**config.mk**
```make
export PLATFORM = asap7
export DESIGN_NAME = seven_seg_scan_flat
export DESIGN_NICKNAME = d
export VERILOG_FILES = /design/src/rtl/seven_seg_scan_if.sv /design/src/rtl/seven_seg_scan.sv /design/src/flat_wrapper.sv
export SDC_FILE = /design/constraint.sdc
export NUM_CORES = 1
export LEC_CHECK = 0
export ABC_AREA = 1
export BUFFER_PORTS_ARGS = -buffer_cell BUFx2_ASAP7_75t_R
export CAP_MARGIN = 5
export CORE_ASPECT_RATIO = 0.5
export CORE_MARGIN = 1
export CORE_UTILIZATION = 40
export CORNER = BC
export CTS_BUF_LIST = BUFx4_ASAP7_75t_R BUFx8_ASAP7_75t_R
export DETAILED_ROUTE_END_ITERATION = 10
export PLACE_DENSITY = 0.73
export SYNTH_ARGS = -nofsm -noshare
export SYNTH_HDL_FRONTEND = slang
export SYNTH_SLANG_ARGS = --single-unit
export TNS_END_PERCENT = 20
```
**constraint.sdc**
```tcl
# times in ps, capacitances in fF
create_clock -name clk -period 245 [get_ports clk]
set_clock_uncertainty 5 [all_clocks]
set_input_delay 12.25 -clock clk [delete_from_list [all_inputs] [get_ports clk]]
set_output_delay 12.25 -clock clk [all_outputs]
set_load 2 [all_outputs]
```
**src/rtl/seven_seg_scan_if.sv**
```systemverilog
// Pattern/display bundle between the LED selection mux and the 7-segment scanner.
// Latency: none, wiring only.
// Backpressure: none; patterns are level signals and the display outputs are free-running.
interface seven_seg_scan_if;
    logic       enable;
    logic [7:0] LED0;
    logic [7:0] LED1;
    logic [7:0] LED2;
    logic [7:0] LED3;
    logic [3:0] an;
    logic [7:0] seg;
    logic       frame_done;

    // Producer side: supplies enable and the four digit patterns, observes the display.
    modport master (
        output enable, LED0, LED1, LED2, LED3,
        input  an, seg, frame_done
    );

    // Scanner side.
    modport slave (
        input  enable, LED0, LED1, LED2, LED3,
        output an, seg, frame_done
    );
endinterface

```
**src/rtl/seven_seg_scan.sv**
```systemverilog
// Time-multiplexes four 8-bit digit patterns onto one shared 4-digit 7-segment display.
// Latency: outputs registered; a new frame shows its first BLANK cycle one clock after enable is seen high.
// Backpressure: none; patterns are snapshotted once per frame, enable=0 blanks the display on the next clock.
module seven_seg_scan #(
    parameter int REFRESH_DIV = 100000,
    parameter int BLANK_CYC   = 16,
    parameter int ACTIVE_LOW  = 1
) (
    input  logic           clk,
    input  logic           rst_n,
    seven_seg_scan_if.slave disp
);

    localparam int             CW         = (REFRESH_DIV > 2) ? $clog2(REFRESH_DIV) : 1;
    localparam logic [CW-1:0]  DIV_LAST   = CW'(REFRESH_DIV - 1);
    localparam logic [CW-1:0]  BLANK_LAST = CW'((BLANK_CYC > 0) ? (BLANK_CYC - 1) : 0);
    localparam logic [3:0]     AN_OFF     = (ACTIVE_LOW != 0) ? 4'hF : 4'h0;
    localparam logic [7:0]     SEG_OFF    = (ACTIVE_LOW != 0) ? 8'hFF : 8'h00;

    typedef enum logic [1:0] {
        IDLE  = 2'd0,
        BLANK = 2'd1,
        DRIVE = 2'd2
    } state_t;

    // With no blanking gap every slot starts straight in DRIVE.
    localparam state_t SLOT_START = (BLANK_CYC == 0) ? DRIVE : BLANK;

    state_t          state_q, state_d;
    logic [1:0]      idx_q, idx_d;
    logic [CW-1:0]   div_q, div_d;
    logic [3:0][7:0] shadow_q, shadow_d;
    logic [3:0]      an_q, an_d;
    logic [7:0]      seg_q, seg_d;
    logic            fd_q, fd_d;
    logic [3:0]      lit_an;
    logic [7:0]      lit_seg;

    // Next-state, counters, snapshot and display outputs; outputs are derived from
    // the next state so the registered an/seg always match the registered state.
    always_comb begin
        state_d  = state_q;
        idx_d    = idx_q;
        div_d    = div_q;
        shadow_d = shadow_q;
        fd_d     = 1'b0;
        lit_an   = 4'h0;
        lit_seg  = 8'h00;

        if (!disp.enable) begin
            state_d = IDLE;
            idx_d   = 2'd0;
            div_d   = '0;
        end else begin
            case (state_q)
                IDLE: begin
                    state_d  = SLOT_START;
                    idx_d    = 2'd0;
                    div_d    = '0;
                    shadow_d = {disp.LED3, disp.LED2, disp.LED1, disp.LED0};
                end
                BLANK: begin
                    div_d = div_q + 1'b1;
                    if (div_q == BLANK_LAST) begin
                        state_d = DRIVE;
                    end
                end
                DRIVE: begin
                    if (div_q == DIV_LAST) begin
                        div_d   = '0;
                        idx_d   = idx_q + 2'd1;
                        state_d = SLOT_START;
                        // End of digit 3 closes the frame: fresh snapshot for the next one.
                        if (idx_q == 2'd3) begin
                            shadow_d = {disp.LED3, disp.LED2, disp.LED1, disp.LED0};
                            fd_d     = 1'b1;
                        end
                    end else begin
                        div_d = div_q + 1'b1;
                    end
                end
                default: begin
                    state_d = IDLE;
                    idx_d   = 2'd0;
                    div_d   = '0;
                end
            endcase
        end

        if (state_d == DRIVE) begin
            lit_an  = 4'(4'b0001 << idx_d);
            lit_seg = shadow_d[idx_d];
        end
        an_d  = (ACTIVE_LOW != 0) ? ~lit_an  : lit_an;
        seg_d = (ACTIVE_LOW != 0) ? ~lit_seg : lit_seg;
    end

    // State, counters, snapshot and output registers; reset forces the display dark at once.
    always_ff @(posedge clk or negedge rst_n) begin
        if (!rst_n) begin
            state_q  <= IDLE;
            idx_q    <= 2'd0;
            div_q    <= '0;
            shadow_q <= '0;
            an_q     <= AN_OFF;
            seg_q    <= SEG_OFF;
            fd_q     <= 1'b0;
        end else begin
            state_q  <= state_d;
            idx_q    <= idx_d;
            div_q    <= div_d;
            shadow_q <= shadow_d;
            an_q     <= an_d;
            seg_q    <= seg_d;
            fd_q     <= fd_d;
        end
    end

    assign disp.an         = an_q;
    assign disp.seg        = seg_q;
    assign disp.frame_done = fd_q;

endmodule
```
**src/flat_wrapper.sv**
```systemverilog
// flat-port wrapper written by rule: the top's interface ports become plain ports
module seven_seg_scan_flat 
#(
    parameter int REFRESH_DIV = 100000,
    parameter int BLANK_CYC   = 16,
    parameter int ACTIVE_LOW  = 1
)
  (clk, rst_n, disp_enable, disp_LED0, disp_LED1, disp_LED2, disp_LED3, disp_an, disp_seg, disp_frame_done);
  seven_seg_scan_if disp_i ();
  input  logic clk;
  input  logic rst_n;
  input wire logic [$bits(disp_i.enable)-1:0] disp_enable;
  input wire logic [$bits(disp_i.LED0)-1:0] disp_LED0;
  input wire logic [$bits(disp_i.LED1)-1:0] disp_LED1;
  input wire logic [$bits(disp_i.LED2)-1:0] disp_LED2;
  input wire logic [$bits(disp_i.LED3)-1:0] disp_LED3;
  output wire logic [$bits(disp_i.an)-1:0] disp_an;
  output wire logic [$bits(disp_i.seg)-1:0] disp_seg;
  output wire logic [$bits(disp_i.frame_done)-1:0] disp_frame_done;
  assign disp_i.enable = disp_enable;
  assign disp_i.LED0 = disp_LED0;
  assign disp_i.LED1 = disp_LED1;
  assign disp_i.LED2 = disp_LED2;
  assign disp_i.LED3 = disp_LED3;
  assign disp_an = disp_i.an;
  assign disp_seg = disp_i.seg;
  assign disp_frame_done = disp_i.frame_done;
  seven_seg_scan #(.REFRESH_DIV(REFRESH_DIV), .BLANK_CYC(BLANK_CYC), .ACTIVE_LOW(ACTIVE_LOW)) u_core (.clk(clk), .rst_n(rst_n), .disp(disp_i));
endmodule
```
==> results of run 1 <==
==> final timing paths <==
path | from | endpoint | slack [ps] | cells past startpoint
max reg2reg | u_core.div_q[0] | u_core.disp.seg[5] | 3 | 13
min reg2reg | u_core.shadow_q[21] | u_core.shadow_q[21] | 47 | 2
max | u_core.div_q[0] | u_core.disp.seg[5] | 3 | 13
max in group asynchronous | rst_n | u_core.state_q[0] | 161 | 5
min in group asynchronous | rst_n | u_core.shadow_q[7] | 7 | 4
min | disp_enable | u_core.state_q[0] | 1 | 4
==> critical path, stage by stage (launching register included) <==
cell,delay [ps]
DFFASRHQNx1,51
NOR2x2,17
NAND2x2,12
NOR2x2,15
NAND3x2,10
AOI21x1,14
BUFx3,16
NAND2x1,8
NAND2x2,19
NOR2x2,10
BUFx3,19
NAND2x1,11
NAND2x1,9
OAI21x1,10
==> registers in the layout (all words and copies together), names as in the netlist <==
register and cells:
u_core.shadow_q 32, u_core.div_q 17, u_core.disp.seg 8, u_core.disp.an 4, u_core.idx_q 2, u_core.state_q 2, u_core.disp.frame_done 1
==> cells by family (layout without fill, tap and decap cells) <==
kind of cell / after synthesis / count (layout) / share of synthesized area
other: 1 / 66 / 0.0006890
AND/OR/NAND/NOR: 188 / 190 / 0.2873
flip-flops: 66 / 66 / 0.3941
AO/OA/AOI/OAI: 121 / 121 / 0.2304
XOR/XNOR: 1 / 1 / 0.002526
buffers and inverters: 99 / 299 / 0.08498
==> per-layer routing <==
layer / GRT usage / up-vias / routed length, µm
M3: 0.1637 / 270 / 713
M6: 0 / 0 / 0
M5: 0.02547 / 0 / 51
M1: - / 1973 / -
M7: 0 / - / 0
M4: 0.01900 / 45 / 114
M2: 0.1593 / 2809 / 466
==> stage by stage <==
step           worst slack [ps]  utilization  cells
2_1_floorplan             5.798            -    541
3_3_place_gp              1.719       0.4804    670
3_5_place_dp            -0.6437       0.4804    670
4_1_cts                 0.09326       0.5403    790
5_1_grt                  -6.093       0.5546    807
6_report                  2.577       0.5546    807
==> layout by cell type, fill, tap and decap left out <==
| cell | instances |
|---|---|
| AND2x2 | 34 |
| AND2x4 | 1 |
| AND3x1 | 17 |
| AND4x1 | 1 |
| AND5x1 | 1 |
| AO21x1 | 8 |
| AOI21x1 | 12 |
| AOI22x1 | 27 |
| BUFx16f | 1 |
| BUFx2 | 149 |
| BUFx24 | 1 |
| BUFx3 | 46 |
| BUFx4 | 9 |
| BUFx6f | 7 |
| BUFx8 | 1 |
| DFFASRHQNx1 | 66 |
| INVx1 | 76 |
| INVx2 | 4 |
| INVx3 | 3 |
| INVx5 | 2 |
| NAND2x1 | 75 |
| NAND2x2 | 7 |
| NAND3x1 | 2 |
| NAND3x2 | 2 |
| NOR2x1 | 29 |
| NOR2x2 | 15 |
| NOR3x1 | 3 |
| OA21x2 | 3 |
| OAI21x1 | 71 |
| OR4x1 | 2 |
| OR5x1 | 1 |
| TIEHIx1 | 66 |
| XNOR2x2 | 1 |
==> cell type report <==
| type | count | share of cell area |
|---|---|---|
| Multi-Input combinational cell | 312 | 0.3949 |
| Sequential cell | 66 | 0.2939 |
| Timing Repair Buffer | 204 | 0.1958 |
| Inverter | 79 | 0.04110 |
| Tie cell | 66 | 0.03391 |
| Tap cell | 64 | 0.02192 |
| Clock buffer | 10 | 0.01284 |
| Clock inverter | 6 | 0.005652 |
==> repair_timing <==
| action | CTS | global route |
|---|---|---|
| hold endpoints to repair | 66 | 0 |
| setup buffers | 2 | 14 |
| resized for setup | 0 | 9 |
| endpoints found under the setup margin | 8 | 10 |
| pin swaps | 1 | 20 |
| cloned | 0 | 3 |
| hold buffers | 102 | 0 |
==> report_power, final <==
| group | internal [mW] | switching (mW) | total [mW] | leakage, nW |
|---|---|---|---|---|
| Sequential | 0.325 | 0.0160 | 0.341 | 7.44 |
| Clock | 0.120 | 0.161 | 0.281 | 1.18 |
| Combinational | 0.109 | 0.125 | 0.234 | 41.5 |
==> summary.txt, run 1 <==
Status
  – Outcome: finished clean

Placed design
  – HPWL after DPL: ~900 µm
  – Placed cell areas: ~74 µm²
  – Number of port buffers: 47
  – RD Place Congestion: 0.5402

Synthesis
  – Synth top cells by count: NAND2x1 (78), INVx1 (77), OAI21x1 (71), DFFASRHQNx1 (66), AND2x2 (34)
  – Yosys Warn Count: 1
  – Top post-synthesis cells by area: DFFASRHQNx1 (39%), OAI21x1 (13%), NAND2x1 (11%)
  – Cells after Synth: between 400 and 500
  – Share of the synthesized area in the top cell type: 0.3941
  – Post-synthesis cell type count: 28
  – Cell area after synthesis: around 63 µm²
  – Async SR Flop Fraction: 1.000
  – Top_reg_cell synth: DFFASRHQNx1
  – Cell with the most instances after synthesis: NAND2x1
  – Register area share after synthesis: 0.3941
  – Synthesized area per cell: between 0.1 and 0.15 µm²
  – Leading area contributor after synthesis: DFFASRHQNx1
  – Seq cells post-synth: 66

Worst setup path
  – Startpoint Class: flip-flop
  – Crit path max fanout: 5
  – Setup crit end kind: flip-flop
  – Crit path DAT: ~270 ps
  – Critical path class: flip-flop to flip-flop
  – WP data required: between 200 and 300 ps

Clock tree
  – Sink Count: 66
  – Worst-Skew Late Latency: 47 ps
  – Clock root cell: BUFx4
  – CTS tree: built
  – Maximum buffer depth of the clock tree: 2
  – Number of buffers created by CTS: 9
  – H-tree depth: 3
  – Reg clk slew, reported paths: around 17 ps

Floorplanning
  – I/O pins: 48
  – Die Wd: about 20 µm
  – Die ar.: around 220 µm²
  – Initial core utilization: 0.4136
  – Core Area: between 150 and 200 µm²
  – Die height: approximately 11 µm
  – Row count: 32

Power
  – Worst vdd ir: 2.860 mV
  – Leak: ~50 nW
  – Total power per unit cell area: just over 10000 nW/µm²
  – Total power: 0.8557 mW

STA
  – Setup TNS: 0 ps
  – Slew Limit Fails: 0
  – Tcrit/Tclk final: 0.9895
  – RSZ-0062 raised after global routing: yes
  – Fmax: 4125 MHz
  – Final setup fails: 0
  – Hold WS: ~1.3 ps
  – Final hold violations: 0
  – Worst-Margin Slew: around 90 ps
  – Final min period: 242.4 ps
  – Slew HR: 0.7261

Drt
  – Routed wire length: ~1300 µm
  – Total number of vias: 5097
  – First DRT Iteration DRCs: 107
  – Pre-Repair DR Iteration Count: 4
  – Avg WL per Cell: ~1.7 µm
  – Vias per inst: roughly 6.3
  – Detail Route Antenna Nets: 0
  – Remaining DRCs: 0

Min path
  – Hold WC Path Type: input pin to flip-flop

Final layout
  – FF+latch area: around 25 µm²
  – # diodes: 0
  – Multi-input gate area: ~34 µm²
  – Share of layout cells above drive strength 1: 0.3849
  – Fill count: between 700 and 800
  – Area delta synth->final: 34.11%
  – Final net count: between 700 and 800
  – Design Area, Final: between 80 and 90 µm²

Global routing
  – Vias in the first global route: approximately 4700
  – Total GRT Usage: 0.07573
  – Largest net degree at the start of global routing: 37
  – GRT overflow: 0
  – First-pass GRT wire length: between 2000 and 2500 µm

Job
  – Maximum capacitance violations: 0
Note: power is estimated with default switching activity, not from simulation.
==> run 2, diff against run 1 <==
Settings changed: SETUP_SLACK_MARGIN set to 50.0.
==> summary.txt, run 2 (synthesis results as in run 1) <==
Floorplanning
  – I/O pins: 48 (unchanged)
  – Die ar.: 216.1 µm² (unchanged)
  – Initial core utilization: 0.4136 (unchanged)
  – Core Area: 153.5 µm² (unchanged)
  – Die Wd: 19.82 µm (unchanged)
  – Die height: 10.91 µm (unchanged)
  – Row count: 32 (unchanged)

STA
  – Fmax: 4191 MHz (+1.6%)
  – Slew Limit Fails: 0 (unchanged)
  – Worst-Margin Slew: 88.80 ps (+1.147 ps)
  – Fin worst setup slack: 6.395 ps (+3.818 ps)
  – Final setup fails: 0 (unchanged)
  – RSZ-0062 raised after global routing: yes
  – Final min period: 238.6 ps (-3.818 ps)
  – Slew HR: 0.7225 (-0.003586)
  – Tcrit/Tclk final: 0.9739 (-0.01558)
  – Final hold violations: 0 (unchanged)

Clock tree
  – Worst-Skew Late Latency: 48 ps (about the same)
  – Reg clk slew, reported paths: 17 ps (about the same)
  – H-tree depth: 3 (unchanged)
  – Maximum buffer depth of the clock tree: 2 (unchanged)
  – Sink Count: 66 (unchanged)
  – Clock root cell: BUFx4
  – CTS tree: built
  – Number of buffers created by CTS: 9 (unchanged)

Min path
  – Hold WC Path Type: input pin to async pin

Placed design
  – Number of port buffers: 47 (unchanged)
  – RD Place Congestion: 0.5387 (-0.28%)
  – HPWL after DPL: 908 µm (+1.2%)
  – Placed cell areas: 74.04 µm² (+0.40%)
  – Setup WS pre-CTS: 0.6260 ps (+1.270 ps)

Final layout
  – Biggest register: u_core.shadow_q
  – Multi-input gate area: 34.15 µm² (+1.6%)
  – Design Area, Final: 86.98 µm² (+2.2%)
  – Share of layout cells above drive strength 1: 0.4039 (+0.01902)
  – Largest register FFs: 32 (unchanged)
  – Area delta synth->final: 37.02%
  – Most frequent cells in the layout: BUFx2 (151), INVx1 (75), NAND2x1 (74)
  – FF+latch area: 25.02 µm² (unchanged)
  – # diodes: 0 (unchanged)
  – Commonest non-fill, non-tap cell in the layout: BUFx2
  – Fill count: 777 (+0.78%)
  – Final net count: 790 (+2.2%)

Power
  – Worst vdd ir: 2.555 mV (-11%)
  – Leak: 51.60 nW (+3.0%)
  – Total power per unit cell area: 9725 nW/µm² (-3.3%)

Worst setup path
  – Crit path DAT: 267 ps (-3 ps)
  – Reg-to-reg slack, setup: 6 ps (+4 ps)
  – Setup crit end kind: flip-flop
  – WP data required: 273 ps (about the same)
  – Critical path class: flip-flop to flip-flop
  – Crit path max fanout: 5 (unchanged)
  – Startpoint Class: flip-flop

Global routing
  – Vias in the first global route: 5014 (+6.3%)
  – First-pass GRT wire length: 2252 µm (+5.3%)
  – Total GRT Usage: 0.08027 (+0.004534)
  – GRT overflow: 0 (unchanged)
  – Largest net degree at the start of global routing: 33 (-11%)

Drt
  – Avg WL per Cell: 1.672 µm (+0.34%)
  – First DRT Iteration DRCs: 83 (-22%)
  – Vias per inst: 6.149 (-2.6%)
  – Detail Route Antenna Nets: 0 (unchanged)
  – Total number of vias: 5067 (-0.59%)
  – Pre-Repair DR Iteration Count: 4 (unchanged)
  – Routed wire length: 1378 µm (+2.5%)
  – Remaining DRCs: 0 (unchanged)

Status
  – Outcome: finished clean

Job
  – Maximum capacitance violations: 0 (unchanged)
run 2: changes by cell type in the layout (fill, tap and decap cells not counted), sizes merged:
cell	change
BUF	+16
NOR2	+1
run 2: worst paths after layout:
| check | endpoint | cells after the start | from |
|---|---|---|---|
| min in group clk | u_core.shadow_q[15] | 6 | disp_LED1[7] |
| setup / recovery | u_core.disp.seg[5] | 13 | u_core.div_q[15] |
| hold / removal | u_core.disp.frame_done | 5 | rst_n |
| hold reg to reg | u_core.shadow_q[17] | 3 | u_core.shadow_q[17] |
| setup reg to reg | u_core.disp.seg[5] | 13 | u_core.div_q[15] |
| max in group asynchronous | u_core.shadow_q[7] | 5 | rst_n |
run 2: stage by stage:
step	setup TNS (ps)	instances	utilization	hold slack, ps	power (mW)
global route	-5.577	824	0.5667	4.103	0.8728
floorplan	0	541	-	-18.54	0.4868
CTS	0	813	0.5572	3.300	0.8460
detailed placement	0	675	0.4823	24.49	0.5318
global placement	0	675	0.4823	24.31	0.5293
finish	0	824	0.5667	3.413	0.8459
run 2: report_power, final:
| part | internal, mW | switching (mW) | leakage (nW) |
|---|---|---|---|
| clock network | 0.120 | 0.162 | 1.20 |
| registers | 0.325 | 0.0156 | 7.44 |
| logic | 0.0998 | 0.123 | 43.0 |
| total | 0.545 | 0.301 | 51.6 |
run 2: layer usage:
metal  GRT usage  part of all wire  routed length (µm)
M2        0.1735              0.35                 488
M3        0.1684              0.52                 710
M4       0.02101             0.088                 121
M5       0.02777             0.042                  58
M6             0                 0                   0
M7             0                 0                   0
run 2: worst max-delay path: stages (launching register included):
cell	delay, ps
DFFASRHQNx1	56
INVx1	15
NAND2x1	12
NOR2x1	9
NAND2x1	13
NOR3x1	14
AOI21x1	13
INVx1	11
NAND2x2	15
NOR2x2	12
BUFx4f	18
NAND2x1	11
NAND2x1	9
OAI21x1	10
run 2: what timing repair did:
action,CTS,global route
cloned,3,2
setup buffers,15,9
pin swaps,28,22
gates resized for setup,11,7
hold buffers,104,0
endpoints found under the setup margin,62,63
hold endpoints to repair,69,0
run 2: cell type report:
cell class	instances	share of cell area
Multi-Input combinational cell	313	0.3926
Clock inverter	6	0.005699
Sequential cell	66	0.2876
Tap cell	64	0.02145
Tie cell	66	0.03319
Timing Repair Buffer	220	0.2063
Inverter	79	0.04056
Clock buffer	10	0.01257
==> run 3, diff against run 2 <==
Settings changed: PLACE_DENSITY 0.73 to unset.
==> summary.txt, run 3 (synthesis results as in run 1) <==
Worst setup path
  – Startpoint Class: flip-flop
  – Worst R2R End: u_core.disp.seg[4]
  – Crit path max fanout: 7 (+2)
  – CP dominant cell by count: NAND2x1
  – Slowest CP cell: DFFASRHQNx1
  – Setup crit end kind: flip-flop
  – WP buf/inv: 4 (+1)
  – Crit path DAT: 271 ps (+4 ps)
  – WP data required: 273 ps (about the same)
  – Crit Reg-Reg Startpoint: u_core.div_q[15]
  – Cell Chain, Critical Path: INVx1, NAND2x1, NOR2x1, NAND2x1, NOR3x1, AOI21x1, BUFx3, AOI21x1, BUFx6f, NOR2x2, BUFx6f, NAND2x1, NAND2x1, OAI21x1
  – Critical path class: flip-flop to flip-flop
  – Cells on worst reg2reg path: 14 (+1)
  – Max incr delay on CP: 56 ps (about the same)
  – Largest delay share family, worst path: buffers and inverters
  – Critical path depth: 14 (+1)
  – Reg-to-reg slack, setup: 2 ps (-4 ps)

Placed design
  – Number of port buffers: 47 (unchanged)
  – Setup WS pre-CTS: 4.897 ps (+4.271 ps)
  – HPWL after DPL: 895.3 µm (-1.4%)
  – RD Place Congestion: 0.5300 (-1.6%)
  – Placed Cells: 678 (+0.44%)

Power
  – Leak: 51.34 nW (-0.52%)
  – Total power per unit cell area: 9753 nW/µm² (+0.30%)
  – Worst vdd ir: 2.626 mV (+2.8%)

Status
  – Outcome: finished clean

Clock tree
  – Sink Count: 66 (unchanged)
  – Reg clk slew, reported paths: 16 ps (about the same)
  – H-tree depth: 3 (unchanged)
  – CTS tree: built
  – Worst-Skew Late Latency: 46 ps (about the same)
  – Number of buffers created by CTS: 9 (unchanged)
  – Maximum buffer depth of the clock tree: 2 (unchanged)
  – Clock root cell: BUFx4

Final layout
  – Commonest non-fill, non-tap cell in the layout: BUFx2
  – Fill count: 835 (+7.5%)
  – Most frequent cells in the layout: BUFx2 (148), INVx1 (74), NAND2x1 (74)
  – # diodes: 0 (unchanged)
  – Filler-free cell count of the finished design: 819 (-0.61%)
  – Area delta synth->final: 37.05% (about the same)
  – Biggest register: u_core.shadow_q
  – Largest register FFs: 32 (unchanged)
  – Share of layout cells above drive strength 1: 0.4040 (about the same)
  – Final net count: 785 (-0.63%)
  – Core Util, Final: 0.5668 (about the same)

STA
  – RSZ-0062 raised after global routing: yes
  – Fmax: 4118 MHz (-1.7%)
  – Fin worst setup slack: 2.164 ps (-4.230 ps)
  – Final hold violations: 0 (unchanged)
  – Slew Limit Fails: 0 (unchanged)
  – Final setup fails: 0 (unchanged)
  – Slew HR: 0.7573 (+0.03480)
  – Worst-Margin Slew: 77.67 ps (-11.13 ps)
  – Final min period: 242.8 ps (+4.230 ps)
  – Tcrit/Tclk final: 0.9912 (+0.01727)

Drt
  – Wire length on M4: 80 µm (-34%)
  – First DRT Iteration DRCs: 92 (+11%)
  – Vias per inst: 6.071 (-1.3%)
  – Pre-Repair DR Iteration Count: 2 (-2)
  – Avg WL per Cell: 1.597 µm (-4.5%)
  – Remaining DRCs: 0 (unchanged)
  – Wl on M2: 506 µm (+3.7%)
  – Total length of routed M3 wires: 676 µm (-4.8%)
  – Detail Route Antenna Nets: 0 (unchanged)
  – Routed wire length: 1308 µm (-5.1%)
  – Total number of vias: 4972 (-1.9%)

Floorplanning
  – Row count: 32 (unchanged)
  – Die height: 10.91 µm (unchanged)
  – I/O pins: 48 (unchanged)
  – Initial core utilization: 0.4136 (unchanged)
  – Die ar.: 216.1 µm² (unchanged)
  – Core Area: 153.5 µm² (unchanged)
  – Die Wd: 19.82 µm (unchanged)

Global routing
  – GRT overflow: 0 (unchanged)
  – Vias in the first global route: 4838 (-3.5%)
  – Total GRT Usage: 0.07753 (-0.002736)
  – Largest net degree at the start of global routing: 39 (+18%)
  – First-pass GRT wire length: 2165 µm (-3.9%)

Min path
  – Hold Path Origin: disp_LED2[0]
  – Hold-critical path endpoint: u_core.shadow_q[16]
  – Hold WC Path Type: input pin to flip-flop
  – Hold path cells: 5

Job
  – Maximum capacitance violations: 0 (unchanged)
==> run 3: changes by cell type in the layout (fill, tap and decap cells not counted), sizes merged <==
cell	delta
BUF	-3
INV	-2
==> run 3: metrics by stage <==
step           total power, mW  area (µm²)  TNS [ps]  hold slack (ps)
2_1_floorplan           0.4868       66.41         0           -18.54
6_report                0.8485       87.00         0            3.500
5_1_grt                 0.8768       87.00    -28.83           0.9394
3_3_place_gp            0.5309       74.36         0            12.79
3_5_place_dp            0.5326       74.36         0            12.98
4_1_cts                 0.8524       85.00         0            1.342
==> run 3: cell type report <==
type,instances,area (µm²),area share
multi-input cells,313,34.41,0.3955
flip-flops and latches,66,25.02,0.2876
repair buffers,215,17.67,0.2031
inverters,79,3.528,0.04056
tie cells,66,2.887,0.03318
well taps,64,1.866,0.02145
clock buffers,12,1.298,0.01492
clock inverters,4,0.3208,0.003687
==> run 3: worst max-delay path by stage <==
stage / slack (ps) / startpoint / to
after floorplan: 9 / u_core.div_q[4] / u_core.div_q[15]
after detailed placement: 5 / u_core.div_q[0] / u_core.disp.seg[0]
after global placement: 6 / u_core.div_q[14] / u_core.disp.seg[7]
after CTS: 5 / u_core.div_q[15] / u_core.disp.seg[1]
after global routing: -5 / u_core.div_q[3] / u_core.disp.seg[4]
final: 2 / u_core.div_q[15] / u_core.disp.seg[4]
==> run 3: power by group <==
| part | total, mW | switching (mW) | internal, mW |
|---|---|---|---|
| logic | 0.220 | 0.120 | 0.0998 |
| clock network | 0.288 | 0.154 | 0.134 |
| registers | 0.341 | 0.0157 | 0.325 |
| total | 0.849 | 0.290 | 0.559 |
==> run 3: what timing repair did <==
item	CTS	global route
pin swaps	19	69
endpoints found under the setup margin	62	63
resized for setup	9	15
hold endpoints to repair	70	0
hold buffers	101	0
gates cloned	3	0
setup buffers	9	12
==> run 3: tightest hold or removal path: stages <==
cell and delay, ps:
BUFx2 11, BUFx2 12, BUFx2 15, AOI22x1 8, OAI21x1 8
==> run 3: routing by layer <==
metal | track usage | up-vias | part of all wire
M7 | 0 | - | 0
M6 | 0 | 0 | 0
M5 | 0.02145 | 0 | 0.034
M4 | 0.01973 | 44 | 0.061
M3 | 0.1631 | 196 | 0.52
M2 | 0.1722 | 2736 | 0.39
M1 | - | 1996 | -
